File: config.mk
export PLATFORM = asap7
export DESIGN_NAME = cell_score_filter
export DESIGN_NICKNAME = d
export VERILOG_FILES = /design/src/rtl/cell_score_filter.sv
export SDC_FILE = /design/constraint.sdc
export NUM_CORES = 2
export LEC_CHECK = 0
export BUFFER_PORTS_ARGS = -buffer_cell BUFx2_ASAP7_75t_R
export CAP_MARGIN = 20
export CELL_PAD_IN_SITES_DETAIL_PLACEMENT = 1
export CELL_PAD_IN_SITES_GLOBAL_PLACEMENT = 2
export CORE_ASPECT_RATIO = 0.8
export CORE_UTILIZATION = 44
export CORNER = BC
export CTS_CLUSTER_DIAMETER = 40
export DETAILED_ROUTE_END_ITERATION = 7
export PLACE_DENSITY = 0.9
export REMOVE_ABC_BUFFERS = 1
export SLEW_MARGIN = 0
export SYNTH_ARGS = -nofsm -noshare
export SYNTH_HDL_FRONTEND = slang
export SYNTH_SLANG_ARGS = --single-unit
export TNS_END_PERCENT = 20
File: constraint.sdc
# times in ps, capacitances in fF
create_clock -name clk -period 610 [get_ports clk]
set_input_delay 61 -clock clk [delete_from_list [all_inputs] [get_ports clk]]
set_output_delay 61 -clock clk [all_outputs]
set_load 2 [all_outputs]
File: src/rtl/cell_score_filter.sv
// Threshold filter for a systolic PE score vector: captures one vector, then
// drains every lane at or above threshold, lowest lane first, into a FWFT hit FIFO.
module cell_score_filter #(
  parameter int NUM_PES    = 64,
  parameter int WIDTH      = 10,
  parameter int FIFO_DEPTH = 16,
  parameter int PE_IDX_W   = 6
) (
  input  logic                        clk,
  input  logic                        rst,
  input  logic                        stall,
  input  logic [NUM_PES*WIDTH-1:0]    V_in,
  input  logic [NUM_PES-1:0]          V_in_valid,
  input  logic                        end_of_query_in,
  input  logic [24:0]                 ref_block_cnt_in,
  input  logic [15:0]                 query_id_in,
  input  logic [31:0]                 cell_score_threshold_in,
  input  logic                        tracking_info_valid_in,
  output logic                        stall_out,
  output logic [15:0]                 hit_query_id,
  output logic [24:0]                 hit_ref_block,
  output logic [PE_IDX_W-1:0]         hit_pe,
  output logic [WIDTH-1:0]            hit_score,
  output logic                        hit_valid,
  input  logic                        hit_rdy,
  output logic                        query_done_out,
  output logic [31:0]                 hit_count_out
);

  localparam int PTR_W = $clog2(FIFO_DEPTH);
  localparam int REC_W = 16 + 25 + PE_IDX_W + WIDTH;
  localparam logic [PTR_W:0]     DEPTH_C = (PTR_W + 1)'(FIFO_DEPTH);
  localparam logic [NUM_PES-1:0] ONE_C   = NUM_PES'(1);

  typedef enum logic {IDLE, DRAIN} state_t;

  state_t                     state_q, state_d;
  logic [NUM_PES-1:0]         mask_q, mask_d, cap_mask, low_bit;
  logic [NUM_PES*WIDTH-1:0]   vec_q;
  logic [15:0]                qid_q;
  logic [24:0]                ref_q;
  logic                       eoq_q;
  logic                       done_q, done_d;
  logic [31:0]                hit_count_q;

  logic [REC_W-1:0]           mem [FIFO_DEPTH];
  logic [PTR_W-1:0]           wptr_q, rptr_q;
  logic [PTR_W:0]             count_q;

  logic                       full, push, pop, single, capture, last_push, found;
  logic [PE_IDX_W-1:0]        sel_lane;
  logic [WIDTH-1:0]           sel_score;
  logic [REC_W-1:0]           head;

  always_comb begin
    cap_mask = '0;
    for (int unsigned i = 0; i < NUM_PES; i++) begin
      cap_mask[i] = V_in_valid[i] &&
                    (32'(V_in[i*WIDTH +: WIDTH]) >= cell_score_threshold_in);
    end
  end

  always_comb begin
    sel_lane  = '0;
    sel_score = '0;
    found     = 1'b0;
    for (int unsigned i = 0; i < NUM_PES; i++) begin
      if (mask_q[i] && !found) begin
        found     = 1'b1;
        sel_lane  = PE_IDX_W'(i);
        sel_score = vec_q[i*WIDTH +: WIDTH];
      end
    end
  end

  // Two's-complement trick isolates the lowest set lane; the mask holds a
  // single bit exactly when it equals that isolated bit.
  assign low_bit   = mask_q & (~mask_q + ONE_C);
  assign single    = (mask_q != '0) && (mask_q == low_bit);

  assign full      = (count_q == DEPTH_C);
  assign hit_valid = (count_q != '0);
  assign pop       = hit_valid && hit_rdy;
  assign push      = (state_q == DRAIN) && !full;
  assign last_push = push && single;
  assign stall_out = (state_q == DRAIN) && !(single && !full);
  assign capture   = !stall && !stall_out && tracking_info_valid_in && (V_in_valid != '0);

  always_comb begin
    mask_d = push ? (mask_q & ~low_bit) : mask_q;
    if (capture) mask_d = cap_mask;
    state_d = (mask_d != '0) ? DRAIN : IDLE;
    done_d  = (last_push && eoq_q) ||
              (capture && (cap_mask == '0) && end_of_query_in);
  end

  always_ff @(posedge clk or negedge rst) begin
    if (!rst) begin
      state_q     <= IDLE;
      mask_q      <= '0;
      vec_q       <= '0;
      qid_q       <= '0;
      ref_q       <= '0;
      eoq_q       <= 1'b0;
      done_q      <= 1'b0;
      hit_count_q <= '0;
      wptr_q      <= '0;
      rptr_q      <= '0;
      count_q     <= '0;
    end else begin
      state_q <= state_d;
      mask_q  <= mask_d;
      done_q  <= done_d;
      if (capture) begin
        vec_q <= V_in;
        qid_q <= query_id_in;
        ref_q <= ref_block_cnt_in;
        eoq_q <= end_of_query_in;
      end
      if (push) wptr_q <= wptr_q + 1'b1;
      if (pop)  rptr_q <= rptr_q + 1'b1;
      case ({push, pop})
        2'b10:   count_q <= count_q + 1'b1;
        2'b01:   count_q <= count_q - 1'b1;
        default: count_q <= count_q;
      endcase
      if (push && (hit_count_q != '1)) hit_count_q <= hit_count_q + 1'b1;
    end
  end

  always_ff @(posedge clk) begin
    if (push) mem[wptr_q] <= {qid_q, ref_q, sel_lane, sel_score};
  end

  // Gating with hit_valid keeps the data outputs at zero while empty and in reset.
  assign head = hit_valid ? mem[rptr_q] : '0;
  assign {hit_query_id, hit_ref_block, hit_pe, hit_score} = head;

  assign query_done_out = done_q;
  assign hit_count_out  = hit_count_q;

endmodule

# Word level (Yosys, flattened, before mapping)
# Memories as Yosys holds them, arrays and structs flattened.
# Cells that the tools add are included.
[op_classes] addsub=6 n_lt_le_gt_ge=64 n_eq_ne=5 mux=197 bitwise_logic=4 n_reduce_logical=214
[ops] cell="$ge A10 B32 Y1" n=64
[ops] cell="$mux W10" n=64
[ops] cell="$mux W6" n=62
[ops] cell="$reduce_bool A64 Y1" n=3
[ops] cell="$logic_and A1 B1 Y1" n=140
[ops] cell="$and A64 B64 Y64" n=2
[ops] cell="$mux W64" n=2
[ops] cell="$not A64 Y64" n=2
[ops] cell="$logic_not A1 Y1" n=67
[ops] cell="$mux W1" n=67
[ops] cell="$add A64 B1 Y64 const B" n=1
[ops] cell="$eq A64 B64 Y1" n=1
[ops] cell="$logic_not A64 Y1" n=1
[ops] cell="$mux W57" n=1
[ops] cell="$add A32 B1 Y32 const B" n=1
[ops] cell="$ne A32 B32 Y1 const B" n=1
[ops] cell="$pmux W5 S2" n=1
[ops] cell="$add A4 B1 Y4 const B" n=2
[ops] cell="$add A5 B1 Y5 const B" n=1
[ops] cell="$eq A5 B5 Y1 const B" n=1
[ops] cell="$reduce_bool A5 Y1" n=1
[ops] cell="$sub A5 B1 Y5 const B" n=1
[ops] cell="$eq A2 B1 Y1 const B" n=1
[ops] cell="$eq A2 B2 Y1 const B" n=1
[ops] cell="other kinds (2)" n=2
[totals] ff_bits=793 ramBits=912 input_bits=783 output_inout_bits=92 wordCells=502 mem_count=1
[mem_list] name="mem" depth=16 width=57 rd=1 rd_ports_with_merged_regs=0 wr=1 line="46" text="logic [REC_W-1:0] mem [FIFO_DEPTH];"

# Logic depth before layout (Yosys ltp)
[logic_depth] word_depth=190 mapped_depth=17 ltp_nobuf=13

# Least setup slack after synthesis
# No wires, ideal clock.
[synth_path] path_kind="reg2reg" startpoint="register mask_q[4]" endpoint="register vec_q[344]" setup_time_ps=14.7 arrival_time_ps=412.8 required_time_ps=595.3 path_slack_ps=182.6 stages_incl_launch_ff=17 path_buffers=6 synth_period_minus_slack_ps=427.4 cell_sequence="DFFASRHQNx1 AND4x1 BUFx2 AND5x2 BUFx6f OA22x2 AND5x1 AND5x2 AND3x4 AO31x2 NAND2x2 BUFx3 BUFx2 BUFx2 BUFx2 NAND2x1 OA21x2"
[synth_between] elab_chain_len=12 word_cells_on_any_way=13 cone_classes="add/sub (1); eq/ne (1); bitwise (2); reduce/logical (9)"
[synth_rtl] element="from (decl)" line="38" text="logic [NUM_PES-1:0] mask_q, mask_d, cap_mask, low_bit;"
[synth_rtl] element="from (signal assigned)" line="112" text="mask_q <= mask_d;"
[synth_rtl] element="$not A64 Y64" line="78" text="assign low_bit = mask_q & (~mask_q + ONE_C);"
[synth_rtl] element="$add A64 B1 Y64" line="78"
[synth_rtl] element="$and A64 B64 Y64" line="78"
[synth_rtl] element="$eq A64 B64 Y1" line="79" text="assign single = (mask_q != '0) && (mask_q == low_bit);"
[synth_rtl] element="$logic_and A1 B1 Y1 *" line="79"
[synth_rtl] element="$logic_and A1 B1 Y1 *" line="86" text="assign stall_out = (state_q == DRAIN) && !(single && !full);"
[synth_rtl] element="$logic_not A1 Y1 *" line="86"
[synth_rtl] element="$logic_and A1 B1 Y1 *" line="86"
[synth_rtl] element="$logic_not A1 Y1 *" line="87" text="assign capture = !stall && !stall_out && tracking_info_valid_in && (V_in_valid != '0);"
[synth_rtl] element="$logic_and A1 B1 Y1 * (3 in series)" line="87"
[synth_rtl] element="to (signal assigned)" line="115" text="vec_q <= V_in;"
[synth_rtl] element="to (decl)" line="39" text="logic [NUM_PES*WIDTH-1:0] vec_q;"
# Mark *: on every way between the ends. The rest lies on a longest branch, timed or not.
# A chain may end at the register's enable or synchronous reset.

# Worst setup path in the final report
[layout_path] startpoint="register mask_q[18]" endpoint="output stall_out"
[layout_between] elab_chain_len=8 word_cells_on_any_way=9 cone_classes="add/sub (1); eq/ne (1); bitwise (2); reduce/logical (5)"
[layout_rtl] element="$not A64 Y64" line="78"
[layout_rtl] element="$add A64 B1 Y64" line="78"
[layout_rtl] element="$and A64 B64 Y64" line="78"
[layout_rtl] element="$eq A64 B64 Y1" line="79"
[layout_rtl] element="$logic_and A1 B1 Y1 *" line="79"
[layout_rtl] element="$logic_and A1 B1 Y1 *" line="86"
[layout_rtl] element="$logic_not A1 Y1 *" line="86"
[layout_rtl] element="$logic_and A1 B1 Y1 *" line="86"
[layout_rtl] element="to (decl)" line="19" text="output logic stall_out,"
# Marked as above.

==> reports/metrics.yaml <==
sta:
  min_period_over_period: 0.988
  setup_viol: 0
  slew_violations: 0
  report.final.hold_viol_count: 0
  max_freq_mhz: 1660
  fin_tns_setup_ps: 0
  worst_slew_pin_slew_ps: 310
  finalCriticalPeriod_ps: 603
  rsz0062_at_grt: "no"
  fin_skew_ps: 19.1
  slew_headroom: 0.0327
clock_tree:
  cts_htree_levels: 3
  insertion_delay_ps: 98
  cts_tree: "done"
  root_buffer: "BUFx16f"
  path_clk_slew_ps: 19
  clockBufferDepth: 3
  clock_sinks: 1705
  numCtsBuffers: 90
detailed_routing:
  drc_errors: 0
  dr.pass1.iters: 5
  via_per_inst: 8.83
  drt_wl_total_um: 55000
  drt_iter0_drc: 3231
  final_antenna_net_count: 0
  wl_per_cell_um: 3.86
  num_vias: 125683
yosys:
  synth_top_area_frac: 0.216
  ys_seq_elements: 1705
  yosysWarnings: 1
  yosysMostFrequentCell: "NAND2x1"
  synth_cell_types: 49
  syn_avg_cell_area_um2: 0.134
  synth_ff_type: "DFFHQNx1"
  synthCells: 10344
  yosysSeqAreaShare: 0.407
  yosys-top-cells-area: "DFFASRHQNx1 (22%), DFFHQNx1 (19%), OA21x2 (6.4%)"
  ys_top_cells_by_count: "NAND2x1 (993), DFFHQNx1 (912), AO21x1 (886)"
  async_flop_share: 0.465
  synth_largest_area_cell: "DFFASRHQNx1"
  netlist_area_mm2: 0.00139
global_route:
  gr-max-usage-layer: "M3"
  grt_pass1_wl_um: 76000
  use_m3: 0.385
  grt_use_m4: 0.0712
  grt_use_total: 0.186
  grt_pass1_vias: 114123
  grt_max_degree: 117
  use_m2: 0.381
  overflow: 0
power:
  power_frac_comb: 0.497
  p_sw_mw: 7.54
  p_leak_nw: 1080
  totalPowerFinal_mw: 19.9
  switching_share: 0.380
  powerDensity_mw_per_mm2: 11800
  power.share.clock: 0.207
  vdd_drop_max_mv: 8.09
  power_frac_seq: 0.296
  p_int_mw: 12.3
critical_path:
  end_kind: "output pin"
  rr_endpoint: "vec_q[31]$_DFFE_PN0P_"
  r2r_slack_ps: 8
  critPathMostFrequentCell: "AND4x2"
  crit_chain: "AND4x2 -> AND4x2 -> AND4x2 -> AO21x1 -> AND4x1 -> AND5x2 -> AO31x2 -> BUFx3 -> INVx3 -> BUFx2"
  critPathMaxFanout: 18
  timing.rr.start: "mask_q[18]$_DFF_PN0_"
  crit_slowest_cell: "DFFASRHQNx1"
  path_class: "reg2out"
  cp_data_arrival_time_ps: 542
  max_stage_delay_ps: 68
  critPathLaunchType: "flip-flop"
  required_ps: 549
  r2r_cells: 12
die:
  initial_utilization: 0.443
  die-area_mm2: 0.00339
  core_area_mm2: 0.00314
  die_h_um: 52.3
  num_io_pins: 875
  row_count: 185
  dieWidth_um: 64.9
placement:
  numPortBuffers: 874
  place_area_mm2: 0.00146
  hpwl_um: 36100
  gp_congestion: 0.662
min_path:
  holdCritPathClass: "in2reg"
  worstHoldPathCells: 4
  hp-start: "V_in[596]"
  worstHoldEndpoint: "vec_q[596]$_DFFE_PN0P_"
cells_and_area:
  syn2layout_area_growth_pct: 20.5
  final_area_mm2: 0.00168
  num-nets-final: 14385
  drive_gt1_frac: 0.467
  antenna_cells: 0
  nFillCells: 21712
outcome:
  status: "completed"
flow_run:
  max_cap_violations: 0
==> layout by cell type (no fill, tap or decap), drive strengths merged, types with 43 or more instances in the layout <==
| cell | synthesis | routed |
|---|---|---|
| OA211 | 539 | 539 |
| OR4 | 50 | 50 |
| OAI21 | 81 | 81 |
| OR2 | 232 | 232 |
| DFFHQN | 912 | 912 |
| OR3 | 293 | 293 |
| OA21 | 873 | 873 |
| AND3 | 384 | 384 |
| NOR2 | 536 | 536 |
| AOI21 | 514 | 514 |
| NAND2 | 994 | 994 |
| AO221 | 90 | 90 |
| OA222 | 56 | 56 |
| BUF | 913 | 3420 |
| AND4 | 139 | 139 |
| XNOR2 | 43 | 43 |
| TIEHI | 1 | 793 |
| AO21 | 886 | 886 |
| AND5 | 48 | 48 |
| AND2 | 659 | 659 |
| DFFASRHQN | 793 | 793 |
| INV | 608 | 632 |
| OA22 | 233 | 233 |
| MAJ | 190 | 190 |
==> area by class of cell <==
cell class / count / area [um2] / share of cell area
Tie cell: 793 / 34.7 / 0.0207
Inverter: 608 / 26.9 / 0.0161
Clock buffer: 135 / 48.9 / 0.0292
Tap cell: 557 / 16.2 / 0.00969
Clock inverter: 29 / 4.16 / 0.00248
Sequential cell: 1705 / 567 / 0.338
Timing Repair Buffer: 3285 / 249 / 0.148
Multi-Input combinational cell: 7117 / 731 / 0.436
==> critical path: cells and delay by family, from the launching register on <==
kind / cells / cell delay (ps)
flops: 1 / 68
buf+inv: 3 / 93
compound gates: 2 / 58
simple gates: 5 / 204
==> state kept, by name, indices dropped and copies added (netlist names), 4 cells and up <==
signal         flops
mem              912
vec_q            640
mask_q            64
hit_count_out     32
ref_q             25
qid_q             16
count_q            5
rptr_q             4
wptr_q             4
==> worst max path at each step <==
stage	startpoint	end	depth (start not counted)
2_1_floorplan	rptr_q[0]$_DFFE_PN0P_	hit_pe[0]	7
3_3_place_gp	mask_q[29]$_DFF_PN0_	state_q$_DFF_PN0_	15
3_5_place_dp	mask_q[29]$_DFF_PN0_	state_q$_DFF_PN0_	15
4_1_cts	mask_q[18]$_DFF_PN0_	stall_out	10
5_1_grt	mask_q[18]$_DFF_PN0_	stall_out	10
6_report	mask_q[18]$_DFF_PN0_	stall_out	10
==> metrics by stage <==
| step | hold WS, ps | cells | setup slack [ps] | utilization |
|---|---|---|---|---|
| 3_3_place_gp | 34.7 | 11894 | 54.7 | 0.467 |
| 5_1_grt | 8.52 | 14229 | 4.35 | 0.534 |
| 2_1_floorplan | 34.1 | 10223 | -3284 | - |
| 6_report | 16.8 | 14229 | 7.22 | 0.534 |
| 3_5_place_dp | 35.1 | 11896 | 52.9 | 0.467 |
| 4_1_cts | 0.0339 | 14226 | 4.43 | 0.534 |
==> metal layers <==
metal / vias up / share of wire / wire (um)
M1: 41686 / - / -
M2: 69612 / 0.30 / 16300
M3: 12061 / 0.48 / 26500
M4: 2226 / 0.15 / 8320
M5: 76 / 0.068 / 3710
M6: 22 / 0.00093 / 51
M7: - / 0.0019 / 102
==> power groups by stage <==
stage	sequential [mW]	clock, mW	combinational (mW)
2_1_floorplan	6.04	0	8.29
3_3_place_gp	5.97	0	8.55
3_5_place_dp	5.99	0	8.66
4_1_cts	5.87	4.08	9.62
6_report	5.88	4.11	9.87
5_1_grt	5.91	4.19	10.1
==> logic make-up after synthesis <==
logic type / share of synthesized area
AO/OA/AOI/OAI: 0.282
XOR/XNOR: 0.00577
adder cells (fa/ha/maj): 0.0182
buffers and inverters: 0.0678
flip-flops: 0.407
other: 0.0000314
AND/OR/NAND/NOR: 0.219
==> what timing repair did <==
action,4_1_cts,5_1_grt
resized for setup,1,0
hold buffers,2166,0
setup buffers,0,1
endpoints found under the hold margin,741,0
endpoints found under the setup margin,1,1
pin swaps,0,0
Power figures use the tool's default switching activity.
